## config.mk

```make
export PLATFORM = asap7
export DESIGN_NAME = zx_dcmi_capture
export DESIGN_NICKNAME = d
export VERILOG_FILES = /design/src/rtl/zx_dcmi_capture.sv
export SDC_FILE = /design/constraint.sdc
export NUM_CORES = 1
export LEC_CHECK = 0
export ABC_AREA = 1
export BUFFER_PORTS_ARGS = -buffer_cell BUFx2_ASAP7_75t_R
export CAP_MARGIN = 10
export CORE_UTILIZATION = 50
export CORNER = TC
export DETAILED_ROUTE_END_ITERATION = 6
export PLACE_DENSITY_LB_ADDON = 0.25
export SYNTH_ARGS = -nofsm -noshare
export SYNTH_HDL_FRONTEND = slang
export SYNTH_SLANG_ARGS = --single-unit
```

## constraint.sdc

```tcl
# times in ps, capacitances in fF
create_clock -name ZX_PIX_CLK -period 410 [get_ports ZX_PIX_CLK]
set_input_delay 102.5 -clock ZX_PIX_CLK [delete_from_list [all_inputs] [get_ports ZX_PIX_CLK]]
set_output_delay 102.5 -clock ZX_PIX_CLK [all_outputs]
set_load 2 [all_outputs]
```

## src/rtl/zx_dcmi_capture.sv

```systemverilog
// -----------------------------------------------------------------------------
// zx_dcmi_capture
//
// Captures the ZX Spectrum RGBI pixel stream and re-emits a cropped, optionally
// decimated and optionally two-pixel-packed stream on the MCU DCMI port.
// Configuration is shadowed at every frame start, so register writes from the
// SPI block take effect on the next frame only. The exception is cfg_enable,
// which also gates the outputs live.
//
// Ports:
//   ZX_PIX_CLK   pixel clock, all logic on the rising edge
//   reset        synchronous, active-low
//   zx_pix       pixel data {I,B,G,R}, bit 0 = R
//   zx_hs/zx_vs  horizontal / vertical sync, active high
//   cfg_enable   capture enable (shadowed, and also live output gate)
//   cfg_pack     0: one pixel per word, 1: two pixels per word
//   cfg_decim    capture one frame of every cfg_decim+1
//   cfg_x0/x1    window columns [x0, x1)
//   cfg_y0/y1    window rows    [y0, y1)
//   dcmi_data    output word (holds while dcmi_valid is low)
//   dcmi_valid   word strobe
//   dcmi_href    row-in-window
//   dcmi_vsync   captured frame active (window rows only)
//   frame_cnt    number of vs rising edges, wraps
//   lines_last   line count of the previous frame
// -----------------------------------------------------------------------------
module zx_dcmi_capture #(
    parameter int PIX_W = 4,
    parameter int OUT_W = 8,
    parameter int CNT_W = 10,
    parameter int FRM_W = 16
) (
    input  logic             ZX_PIX_CLK,
    input  logic             reset,
    input  logic [PIX_W-1:0] zx_pix,
    input  logic             zx_hs,
    input  logic             zx_vs,
    input  logic             cfg_enable,
    input  logic             cfg_pack,
    input  logic [3:0]       cfg_decim,
    input  logic [CNT_W-1:0] cfg_x0,
    input  logic [CNT_W-1:0] cfg_x1,
    input  logic [CNT_W-1:0] cfg_y0,
    input  logic [CNT_W-1:0] cfg_y1,
    output logic [OUT_W-1:0] dcmi_data,
    output logic             dcmi_valid,
    output logic             dcmi_href,
    output logic             dcmi_vsync,
    output logic [FRM_W-1:0] frame_cnt,
    output logic [CNT_W-1:0] lines_last
);

    localparam logic [CNT_W-1:0] CNT_MAX = '1;

    // Sync edge detection
    logic hs_reg;
    logic vs_reg;
    logic hs_rise;
    logic vs_rise;

    // Position counters and frame state
    logic [CNT_W-1:0] x_reg;
    logic [CNT_W-1:0] y_reg;
    logic             synced_reg;
    logic             cap_reg;
    logic [3:0]       dec_reg;
    logic [FRM_W-1:0] frame_cnt_reg;
    logic [CNT_W-1:0] lines_last_reg;

    // Shadowed configuration
    logic             en_sh_reg;
    logic             pack_sh_reg;
    logic [CNT_W-1:0] x0_sh_reg;
    logic [CNT_W-1:0] x1_sh_reg;
    logic [CNT_W-1:0] y0_sh_reg;
    logic [CNT_W-1:0] y1_sh_reg;

    // Pack buffer and output registers
    logic [PIX_W-1:0] buf_reg;
    logic [PIX_W-1:0] buf_next;
    logic             buf_full_reg;
    logic             buf_full_next;
    logic [OUT_W-1:0] data_reg;
    logic [OUT_W-1:0] data_next;
    logic             valid_reg;
    logic             valid_next;
    logic             href_reg;
    logic             href_next;
    logic             vsync_reg;
    logic             vsync_next;

    // Window decode
    logic x_in;
    logic y_in;
    logic frame_on;
    logic in_win;

    // Candidate output words
    logic [OUT_W-1:0] word_single;
    logic [OUT_W-1:0] word_pair;
    logic [OUT_W-1:0] word_flush;

    assign hs_rise = zx_hs & ~hs_reg;
    assign vs_rise = zx_vs & ~vs_reg;

    // Inverted or empty bounds simply never satisfy both comparisons.
    assign x_in     = (x_reg >= x0_sh_reg) && (x_reg < x1_sh_reg);
    assign y_in     = (y_reg >= y0_sh_reg) && (y_reg < y1_sh_reg);
    assign frame_on = synced_reg & en_sh_reg & cap_reg;
    assign in_win   = frame_on & x_in & y_in;

    // Word layouts: single = {0, pix}; pair = {0, pix, buffered}; flush = {0, buffered}.
    for (genvar gi = 0; gi < OUT_W; gi++) begin : g_word
        if (gi < PIX_W) begin : g_lo
            assign word_single[gi] = zx_pix[gi];
            assign word_pair[gi]   = buf_reg[gi];
            assign word_flush[gi]  = buf_reg[gi];
        end else if (gi < 2 * PIX_W) begin : g_mid
            assign word_single[gi] = 1'b0;
            assign word_pair[gi]   = zx_pix[gi-PIX_W];
            assign word_flush[gi]  = 1'b0;
        end else begin : g_hi
            assign word_single[gi] = 1'b0;
            assign word_pair[gi]   = 1'b0;
            assign word_flush[gi]  = 1'b0;
        end
    end

    always_comb begin
        data_next     = data_reg;
        valid_next    = 1'b0;
        href_next     = 1'b0;
        buf_next      = buf_reg;
        buf_full_next = buf_full_reg;

        if (pack_sh_reg) begin
            if (in_win) begin
                href_next = 1'b1;
                if (buf_full_reg) begin
                    data_next     = word_pair;
                    valid_next    = 1'b1;
                    buf_full_next = 1'b0;
                end else begin
                    buf_next      = zx_pix;
                    buf_full_next = 1'b1;
                end
            end else if (buf_full_reg) begin
                // Odd pixel left at window exit; href stays up for this slot.
                data_next     = word_flush;
                valid_next    = 1'b1;
                href_next     = 1'b1;
                buf_full_next = 1'b0;
            end
        end else if (in_win) begin
            data_next  = word_single;
            valid_next = 1'b1;
            href_next  = 1'b1;
        end

        // Sync edges drop anything still buffered once the flush above is done.
        if (hs_rise || vs_rise) begin
            buf_full_next = 1'b0;
        end

        vsync_next = frame_on & y_in;

        // The live enable overrides everything on the output side.
        if (!cfg_enable) begin
            data_next     = data_reg;
            valid_next    = 1'b0;
            href_next     = 1'b0;
            vsync_next    = 1'b0;
            buf_full_next = 1'b0;
        end
    end

    always_ff @(posedge ZX_PIX_CLK) begin
        if (!reset) begin
            hs_reg         <= 1'b0;
            vs_reg         <= 1'b0;
            x_reg          <= '0;
            y_reg          <= '0;
            synced_reg     <= 1'b0;
            cap_reg        <= 1'b0;
            dec_reg        <= '0;
            frame_cnt_reg  <= '0;
            lines_last_reg <= '0;
            en_sh_reg      <= 1'b0;
            pack_sh_reg    <= 1'b0;
            x0_sh_reg      <= '0;
            x1_sh_reg      <= '0;
            y0_sh_reg      <= '0;
            y1_sh_reg      <= '0;
            buf_reg        <= '0;
            buf_full_reg   <= 1'b0;
            data_reg       <= '0;
            valid_reg      <= 1'b0;
            href_reg       <= 1'b0;
            vsync_reg      <= 1'b0;
        end else begin
            hs_reg       <= zx_hs;
            vs_reg       <= zx_vs;
            buf_reg      <= buf_next;
            buf_full_reg <= buf_full_next;
            data_reg     <= data_next;
            valid_reg    <= valid_next;
            href_reg     <= href_next;
            vsync_reg    <= vsync_next;

            // vs takes priority over a coincident hs so the frame starts on row 0.
            if (vs_rise) begin
                x_reg          <= '0;
                y_reg          <= '0;
                lines_last_reg <= y_reg;
                frame_cnt_reg  <= frame_cnt_reg + FRM_W'(1);
                synced_reg     <= 1'b1;
                en_sh_reg      <= cfg_enable;
                pack_sh_reg    <= cfg_pack;
                x0_sh_reg      <= cfg_x0;
                x1_sh_reg      <= cfg_x1;
                y0_sh_reg      <= cfg_y0;
                y1_sh_reg      <= cfg_y1;
                // The reload value is the decimation just shadowed for this frame.
                cap_reg        <= (dec_reg == 4'd0);
                dec_reg        <= (dec_reg == 4'd0) ? cfg_decim : dec_reg - 4'd1;
            end else if (hs_rise) begin
                x_reg <= '0;
                if (y_reg != CNT_MAX) begin
                    y_reg <= y_reg + CNT_W'(1);
                end
            end else if (x_reg != CNT_MAX) begin
                x_reg <= x_reg + CNT_W'(1);
            end
        end
    end

    assign dcmi_data  = data_reg;
    assign dcmi_valid = valid_reg;
    assign dcmi_href  = href_reg;
    assign dcmi_vsync = vsync_reg;
    assign frame_cnt  = frame_cnt_reg;
    assign lines_last = lines_last_reg;

endmodule

```

Word level (Yosys, flattened, before mapping):

Index checks and enable logic that the tools add are counted.

* input bits: 54
* register bits: 112
* word-level logic and storage cells: 70
* output and inout bits: 37

* multiplexer cells: 13
* eq/ne operators: 3
* reduce and logical (&&, ||, !) cells: 13
* bitwise gates (word level): 12
* add/sub/neg operators: 4
* magnitude comparators: 4

Operators with widths (number)
* 8-bit 2-to-1 mux: 5
* 10-bit by 1-bit adder with 10-bit output, second input constant: 2
* 10-bit greater-or-equal comparator: 2
* 10-bit < comparator: 2
* 10-bit != test, second input constant: 2
* 16-bit by 1-bit adder with 16-bit output, second input constant: 1
* 1-bit AND: 7
* 1-bit 2-to-1 mux: 7
* 3-bit OR reduction: 2
* 1-bit NOT: 5
* 4-bit logical NOT: 1
* 4-bit 2-to-1 mux: 1
* 2-bit AND reduction: 2
* 4-bit AND reduction: 1
* 2-bit nonzero test: 2
* 4-bit by 1-bit subtractor with 4-bit output, second input constant: 1
* 3-bit AND reduction: 1
* 1-bit logical AND: 2
* 2-bit by 1-bit != test with 1-bit output, second input constant: 1
* 2-bit OR reduction: 1
* 1-bit logical OR: 1

Depth between registers and ports, before layout:

Gate-level depths: netlist of the first run.

* word-level depth: 6
* gate-level depth with buffers: 14

Worst setup path before layout of the first run:

No wires, ideal clock.

* path kind: input -> register
* from: in zx_vs
* to: reg frame_cnt_reg[12], in the netlist frame_cnt[12]
* arrival time: 320.2 ps
* cell stages on the path: 9
* path slack: 69.6 ps
* data required time: 389.8 ps
* cell sequence: AND2x2 -> NAND2x2 -> NOR2x2 -> NAND3x2 -> NOR3x1 -> NAND3x1 -> NOR3x1 -> AO21x1 -> NOR2x1

* word-level cells in the longest chain between the ends: 1

RTL lines
* start, declared: RTL line 37 `input logic zx_vs,`
* 1-bit AND: RTL line 104 `assign vs_rise = zx_vs & ~vs_reg;`
* end signal, assigned: RTL line 215 `frame_cnt_reg <= frame_cnt_reg + FRM_W'(1);`
* end, declared: RTL line 67 `logic [FRM_W-1:0] frame_cnt_reg;`

Every way passes these cells.
A chain may end at the register's enable or synchronous reset.

Worst setup path after layout of the first run:

* from: reg y_reg[0]
* to: reg y_reg[4]

* word-level cells in the longest chain between the ends: 2
* elaborated cells between the ends (all ways): 3
* those cells by class: add/sub (1); eq/ne (1); reduce/logical (1)

RTL lines
* start, declared: RTL line 63 `logic [CNT_W-1:0] y_reg;`
* start signal, assigned: RTL line 229 `y_reg <= y_reg + CNT_W'(1);`
* parallel branches: the longest is 2 deep, another holds 10-bit by 1-bit adder with 10-bit output

Parallel ways; which one is timed is not known.

==> results.json, run 1 <==
{
  "layout.nets": 805,
  "power_density_mw_per_mm2": 6490,
  "critical_path_class": "register to register",
  "tritoncts": "built",
  "dieArea_um2": 229,
  "synth.most_common_cell": "INVx1",
  "rows": 48,
  "gr-total-overflow": 0,
  "die_x_um": 15.1,
  "yosysTopAreaCell": "DFFHQNx1",
  "fin_crit_ps": 360,
  "grt_start_max_net_pins": 63,
  "antenna_left": 0,
  "finalWorstSetupSlack_ps": 49.5,
  "grt_pass1_vias": 5561,
  "vias_per_cell": 6.70,
  "grt_pass1_wl_mm": 2.53,
  "final_core_util_pct": 56.2,
  "crit_chain": "NOR2x2, NAND2x2, NOR2x1, NAND2x2, NOR2x2, NAND2x2, NOR2x1, NAND2x1, NOR2x1, NOR2x2, AND2x2, OA21x2",
  "rsz0062_at_grt": "no",
  "status": "finished clean",
  "cts_buffers": 9,
  "synth-main-ff-cell": "DFFHQNx1",
  "critPathMaxFanout": 18,
  "hp-class": "primary input to register",
  "required_ps": 466,
  "synth_warnings": 1,
  "report.final.setup_viol": 0,
  "drive_gt1_share_pct": 28.3,
  "gp_congestion": 0.539,
  "portBuffers": 90,
  "syn_nets": 730,
  "drc": 0,
  "postCtsSetupBuffers": 0,
  "max_freq_mhz": 2770,
  "syn_avg_cell_area_um2": 0.127,
  "synth_seq_area_share_pct": 37.9,
  "worstMarginPinSlew_ps": 172,
  "clock_sinks": 112,
  "max-vdd-ir-drop_mv": 2.25,
  "syn_area_um2": 86.1,
  "synth.area.top_cells": "DFFHQNx1 (38%), AO32x1 (7.2%), INVx1 (6.3%)",
  "yosys-top-cells-count": "INVx1 (124), DFFHQNx1 (112), AO32x1 (53), NOR2x1 (53), NAND2x1 (47)",
  "core_area_um2": 169,
  "cp-end-kind": "register",
  "synthToLayoutAreaGrowth_pct": 10.5,
  "via_count": 5708,
  "worst_path_largest_cell_delay_ps": 68,
  "root_buffer": "BUFx4",
  "place_ws_ps": 31.4,
  "synthArstFlopShare_pct": 0,
  "postCtsHoldBufs": 0,
  "dpl_cell_area_um2": 93.1,
  "fin_crit_sh_pct": 87.9,
  "dr.first_iter.drc_count": 119,
  "worst_path_max_delay_cell": "DFFHQNx1",
  "r2r_slack_ps": 50,
  "antenna_cells": 0,
  "wirelength_mm": 1.52,
  "fin_skew_ps": 5.20,
  "fp.dieH_um": 15.1,
  "drt-pass1-iter-count": 4,
  "post_cts_resized": 0,
  "final-hold-violation-count": 0,
  "maxSlewHeadroom_pct": 46.4,
  "path_buf_inv": 0,
  "startpoint_type": "register",
  "clockBufferDepth": 2,
  "finalInstanceArea_um2": 95.1,
  "avgRoutedWirePerCell_um": 1.78,
  "cts.clk_slew.worst_paths_ps": 31,
  "grt_usage_pct": 8.43,
  "netlist_instances": 676,
  "io_pins": 91,
  "crit_family": "simple AND/OR/NAND/NOR gates",
  "h-tree-depth": 3,
  "start_util_pct": 50.8,
  "dpl.hpwl_mm": 1.17,
  "ys_types": 36,
  "p_leak_nw": 84.0,
  "synth_top_area_share_pct": 37.9,
  "maxSlewViolCount": 0,
  "largest_reg_flops": 16,
  "ys_ff_latch": 112,
  "cp.arrival_ps": 416,
  "fillers": 932,
  "fin_tns_setup_ps": 0,
  "clk_latency_ps": 68,
  "maxCapViolations": 0
}
## placed cells by master (no fill, tap or decap), types with 11 or more instances in the layout
cell type    n
NAND3x1     15
AO21x1      18
OAI21x1     30
NOR3x1      11
AND3x1      18
NOR2x1      53
INVx1      124
AO32x1      53
BUFx2       92
XOR2x2      20
DFFHQNx1   112
NAND2x1     47
OA21x2      25
AOI21x1     37
AND2x2      21
## per-stage QoR
step           total power, mW  instances  hold WS [ps]
4_1_cts                  0.621        852          52.0
6_report                 0.617        852          53.9
3_5_place_dp             0.441        836          63.2
2_1_floorplan            0.425        676          61.4
5_1_grt                  0.634        852          48.3
3_3_place_gp             0.439        836          63.0
## worst register-to-register path: stages (launching register included)
cell,delay (ps)
DFFHQNx1,68
NOR2x2,24
NAND2x2,17
NOR2x1,21
NAND2x2,21
NOR2x2,18
NAND2x2,17
NOR2x1,17
NAND2x1,25
NOR2x1,21
NOR2x2,44
AND2x2,37
OA21x2,21
## power by group
part           internal (mW)  leakage [nW]  switching [mW]  total (mW)
clock network         0.0897          2.58           0.102       0.191
logic                 0.0349          56.6          0.0491      0.0841
registers              0.334          24.8         0.00818       0.342
total                  0.458          84.0           0.159       0.617
## cell type report
type | instances | area (um2) | area share, %
clock buffers | 16 | 2.00 | 2.10
inverters | 135 | 6.11 | 6.42
multi-input cells | 393 | 44.0 | 46.3
flip-flops and latches | 112 | 32.7 | 34.3
well taps | 96 | 2.80 | 2.94
repair buffers | 100 | 7.49 | 7.88
## routing by layer
metal | wire length, um | global-route usage, %
M3 | 735 | 16.7
M6 | 0 | 0
M4 | 114 | 2.29
M5 | 57 | 2.94
M2 | 610 | 19.1
M7 | 0 | 0
## worst paths after layout
kind	from	to	cells after the start
min reg2reg	lines_last[6]	lines_last[6]	2
max reg2reg	y_reg[0]	y_reg[4]	12
max	y_reg[0]	y_reg[4]	12
min	cfg_x0[9]	x0_sh_reg[9]	2
## logic make-up (layout without fill, tap and decap cells)
| kind of cell | Yosys count | in the layout | synth area share, % |
|---|---|---|---|
| flip-flops | 112 | 112 | 37.9 |
| XOR/XNOR | 22 | 22 | 4.13 |
| buffers and inverters | 171 | 251 | 10.9 |
| AND/OR/NAND/NOR | 184 | 184 | 22.0 |
| AO/OA/AOI/OAI | 182 | 182 | 24.2 |
| adder cells (fa/ha/maj) | 5 | 5 | 0.779 |
No activity file was read; power rests on OpenSTA's default activity.
==> run 2, diff against run 1 <==
--- a/config.mk
+++ b/config.mk
@@ -8,8 +8,11 @@
 export ABC_AREA = 1
 export BUFFER_PORTS_ARGS = -buffer_cell BUFx2_ASAP7_75t_R
 export CAP_MARGIN = 10
-export CORE_UTILIZATION = 50
+export CELL_PAD_IN_SITES_DETAIL_PLACEMENT = 2
+export CELL_PAD_IN_SITES_GLOBAL_PLACEMENT = 2
+export CORE_UTILIZATION = 39
 export CORNER = TC
+export CTS_BUF_LIST = BUFx8_ASAP7_75t_R
 export DETAILED_ROUTE_END_ITERATION = 6
 export PLACE_DENSITY_LB_ADDON = 0.25
 export SYNTH_ARGS = -nofsm -noshare
==> run 2 against run 1 <==
Hold slack better by 9.4 ps; total power up 1.7%; via count grew 1.7%; clock power rose by 4%; largest cell class unchanged; final cell count increased by 1.6%; critical path type unchanged.
==> results.json, run 2 (same netlist as run 1, synthesis figures left out) <==
{
  "report.final.setup_viol": 0,
  "antenna_left": 0,
  "place_ws_ps": 25.0,
  "maxCapViolations": 0,
  "wirelength_mm": 1.78,
  "hold_depth": 3,
  "status": "finished clean",
  "postCtsHoldBufs": 0,
  "vias_per_cell": 6.70,
  "tritoncts": "built",
  "layout.nets": 807,
  "layout_commonest_cell": "INVx1",
  "maxSlewViolCount": 0,
  "gr-total-overflow": 0,
  "h-tree-depth": 3,
  "grt_start_max_net_pins": 55,
  "reg2regPathDepth": 12,
  "hp-class": "register to register",
  "r2r_slack_ps": 43,
  "cp.arrival_ps": 412,
  "cts_buffers": 9,
  "post_cts_resized": 0,
  "final-hold-violation-count": 0,
  "multi_input_area_um2": 44.0,
  "power_uw": 628,
  "root_buffer": "BUFx8",
  "drc": 0,
  "core_area_um2": 216,
  "largest_reg_flops": 16,
  "wl_m4_um": 69,
  "highest-signal-layer": "M5",
  "final_cell_mix": "INVx1 (124), DFFHQNx1 (111), BUFx2 (90)",
  "register_area_um2": 32.7,
  "critical_path_class": "register to register",
  "r2r_end": "y_reg[3]",
  "wl_m3_um": 940,
  "r2r_start": "y_reg[0]",
  "clk_latency_ps": 58,
  "finalWorstSetupSlack_ps": 42.9,
  "drt-pass1-iter-count": 4,
  "hold_ws_ps": 63.3,
  "clockBufferDepth": 2,
  "startpoint_type": "register",
  "rsz0062_at_grt": "no",
  "dieArea_um2": 284,
  "cp-end-kind": "register",
  "io_pins": 91,
  "fin_crit_ps": 367,
  "fp.dieH_um": 16.9,
  "worstMarginPinSlew_ps": 142,
  "antenna_cells": 0,
  "clock_sinks": 112,
  "dr.first_iter.drc_count": 136,
  "postCtsSetupBuffers": 0,
  "gp_congestion": 0.535,
  "maxSlewHeadroom_pct": 55.5,
  "fin_tns_setup_ps": 0,
  "max-vdd-ir-drop_mv": 1.89,
  "drive_gt1_share_pct": 28.6,
  "p_leak_nw": 84.5,
  "m2_length_um": 705,
  "required_ps": 455,
  "via_count": 5804,
  "synthToLayoutAreaGrowth_pct": 11.3,
  "grt_usage_pct": 7.84,
  "max_freq_mhz": 2720,
  "start_util_pct": 39.9,
  "min_from": "dcmi_data[6]",
  "cts.clk_slew.worst_paths_ps": 23,
  "die_x_um": 16.9,
  "fin_crit_sh_pct": 89.5,
  "min_to": "dcmi_data[6]",
  "grt_pass1_wl_mm": 2.89,
  "critPathMaxFanout": 18,
  "dpl.hpwl_mm": 1.38,
  "power_density_mw_per_mm2": 6560,
  "fillers": 1387,
  "grt_pass1_vias": 6099,
  "fin_skew_ps": 4.58,
  "avgRoutedWirePerCell_um": 2.06,
  "rows": 54,
  "portBuffers": 90
}
[run 2: layer usage]
metal / vias to the layer above / track usage (%)
M5: 0 / 2.70
M3: 161 / 17.3
M6: 0 / 0
M4: 71 / 1.72
M7: - / 0
M2: 3198 / 16.1
M1: 2374 / -
[run 2: area by class of cell]
type	instances	area share, %
Tap cell	108	3.29
Timing Repair Buffer	102	8.01
Clock buffer	9	1.64
Sequential cell	112	34.1
Multi-Input combinational cell	393	46.0
Clock inverter	7	0.594
Inverter	135	6.38
[run 2: through the flow]
step	area, um2	utilization, %	instances
after floorplan	86.1	-	676
after global placement	93.6	43.4	850
after detailed placement	93.6	43.4	850
after CTS	95.8	44.4	866
after global routing	95.8	44.4	866
final	95.8	44.4	866
[run 2: report_power, final]
| group | total [mW] | switching (mW) | internal [mW] |
|---|---|---|---|
| logic | 0.0853 | 0.0500 | 0.0353 |
| clock network | 0.199 | 0.116 | 0.0830 |
| registers | 0.343 | 0.00862 | 0.335 |
[run 2: worst max-delay path, stage by stage (launching register included)]
cell and delay [ps]:
DFFHQNx1 68, NOR2x2 24, NAND2x2 16, NOR2x1 20
NAND2x2 21, NOR2x2 18, NAND2x2 17, NOR2x1 17
NAND2x1 25, NOR2x1 21, NOR2x2 45, AND2x2 34
OA21x2 21
[run 2: worst max-delay path by stage]
stage	slack (ps)	to	startpoint	cells past startpoint
after floorplan	70	frame_cnt[12]	zx_vs	9
after global placement	34	frame_cnt[12]	zx_vs	10
after detailed placement	25	frame_cnt[13]	zx_vs	10
after CTS	45	y_reg[3]	y_reg[0]	12
after global routing	26	y_reg[3]	y_reg[0]	12
final	43	y_reg[3]	y_reg[0]	12
==> run 3, diff against run 2 <==
--- a/config.mk
+++ b/config.mk
@@ -10,7 +10,7 @@
 export CAP_MARGIN = 10
 export CELL_PAD_IN_SITES_DETAIL_PLACEMENT = 2
 export CELL_PAD_IN_SITES_GLOBAL_PLACEMENT = 2
-export CORE_UTILIZATION = 39
+export CORE_UTILIZATION = 35
 export CORNER = TC
 export CTS_BUF_LIST = BUFx8_ASAP7_75t_R
 export DETAILED_ROUTE_END_ITERATION = 6
==> run 3 against run 2 <==
Wire length shrank 2.1%; first-iteration DRC count is 29% lower; critical path depth stayed put; clock skew increased by 0.32 ps; register-to-register slack improved by 4 ps; total power is 1.3% higher; cell area is essentially flat; sequential power about the same; critical endpoint is now y_reg[2].
==> results.json, run 3 (same netlist as run 1, synthesis figures left out) <==
{
  "postCtsHoldBufs": 0,
  "fin_tns_setup_ps": 0,
  "max_freq_mhz": 2750,
  "tritoncts": "built",
  "status": "finished clean",
  "max-vdd-ir-drop_mv": 2.14,
  "root_buffer": "BUFx8",
  "wirelength_mm": 1.75,
  "fin_crit_sh_pct": 88.5,
  "power_density_mw_per_mm2": 6640,
  "hp-class": "register to register",
  "fin_skew_ps": 4.90,
  "grt_pass1_wl_mm": 2.86,
  "start_util_pct": 35.8,
  "critPathMaxFanout": 18,
  "p_leak_nw": 84.2,
  "core_area_um2": 240,
  "dieArea_um2": 313,
  "layout_commonest_cell": "INVx1",
  "rows": 57,
  "antenna_cells": 0,
  "drc": 0,
  "grt_start_max_net_pins": 63,
  "maxSlewHeadroom_pct": 40.5,
  "portBuffers": 90,
  "die_x_um": 17.7,
  "drive_gt1_share_pct": 28.2,
  "fin_crit_ps": 363,
  "dpl.hpwl_mm": 1.35,
  "rsz0062_at_grt": "no",
  "postCtsSetupBuffers": 0,
  "power_frac_seq_pct": 53.9,
  "final_cell_mix": "INVx1 (124), DFFHQNx1 (112), BUFx2 (90)",
  "startpoint_type": "register",
  "via_count": 5752,
  "p_switching_uw": 176,
  "largest_reg_flops": 16,
  "maxCapViolations": 0,
  "cts_buffers": 9,
  "critical_path_class": "register to register",
  "clock_sinks": 112,
  "io_pins": 91,
  "fp.dieH_um": 17.7,
  "clk_latency_ps": 58,
  "post_cts_resized": 0,
  "pwr-share-clk_pct": 32.8,
  "synthToLayoutAreaGrowth_pct": 11.3,
  "grt_usage_pct": 6.88,
  "h-tree-depth": 3,
  "p_int_uw": 460,
  "dr.first_iter.drc_count": 97,
  "swShare_pct": 27.6,
  "drt-pass1-iter-count": 4,
  "layout.nets": 804,
  "avgRoutedWirePerCell_um": 2.01,
  "pwr-share-comb_pct": 13.3,
  "gp_congestion": 0.546,
  "required_ps": 454,
  "clockBufferDepth": 2,
  "vias_per_cell": 6.62,
  "gr-total-overflow": 0,
  "cp.arrival_ps": 407,
  "maxSlewViolCount": 0,
  "worstMarginPinSlew_ps": 191,
  "report.final.setup_viol": 0,
  "cts.clk_slew.worst_paths_ps": 21,
  "grt_pass1_vias": 5991,
  "cp-end-kind": "register",
  "finalWorstSetupSlack_ps": 47.0,
  "place_ws_ps": 24.3,
  "antenna_left": 0,
  "final-hold-violation-count": 0
}
==> run 3: path summary, 6_finish.rpt <==
check,startpoint,cells after the start,slack (ps),end
worst max-delay path,y_reg[0],12,47,y_reg[2]
worst min-delay path,dcmi_data[1],3,63,dcmi_data[1]
worst max register to register,y_reg[0],12,47,y_reg[2]
worst min register to register,dcmi_data[1],3,63,dcmi_data[1]
==> run 3: final cells by class <==
| cell class | instances | area, um2 |
|---|---|---|
| clock buffers | 10 | 1.75 |
| clock inverters | 6 | 0.525 |
| fillers | 1495 | 144 |
| inverters | 135 | 6.11 |
| multi-input cells | 393 | 44.0 |
| flip-flops and latches | 112 | 32.7 |
| well taps | 114 | 3.32 |
| repair buffers | 99 | 7.41 |
==> run 3: stage by stage <==
step	std cells	hold slack, ps	power [mW]	util [%]	instance area [um2]
floorplan	676	61.4	0.425	-	86.1
finish	869	63.5	0.636	39.9	95.8
global placement	853	62.6	0.440	38.9	93.5
CTS	869	64.2	0.642	39.9	95.8
global route	869	61.9	0.656	39.9	95.8
detailed placement	853	63.9	0.442	38.9	93.5
==> run 3: worst max-delay path, stage by stage (launching register included) <==
cell	delay [ps]
DFFHQNx1	67
NOR2x2	25
NAND2x2	16
NOR2x1	20
NAND2x2	20
NOR2x2	18
NAND2x2	17
NOR2x1	17
NAND2x1	25
NOR2x1	21
NOR2x2	44
AND2x2	34
OA21x2	21
==> run 3: power groups by stage <==
stage / Combinational [mW] / Clock, mW / Sequential, mW
3_3_place_gp: 0.0844 / 0 / 0.356
2_1_floorplan: 0.0704 / 0 / 0.355
3_5_place_dp: 0.0860 / 0 / 0.356
5_1_grt: 0.0902 / 0.222 / 0.343
6_report: 0.0847 / 0.208 / 0.343
4_1_cts: 0.0862 / 0.213 / 0.343
==> run 3: metal layers <==
layer	vias up	wire length (um)	track usage, %	part of all wire (%)
M7	-	0	0	0
M6	0	0	0	0
M5	0	61	2.29	3.5
M4	66	77	1.64	4.4
M3	176	905	15.0	52
M2	3142	702	14.3	40
M1	2368	-	-	-
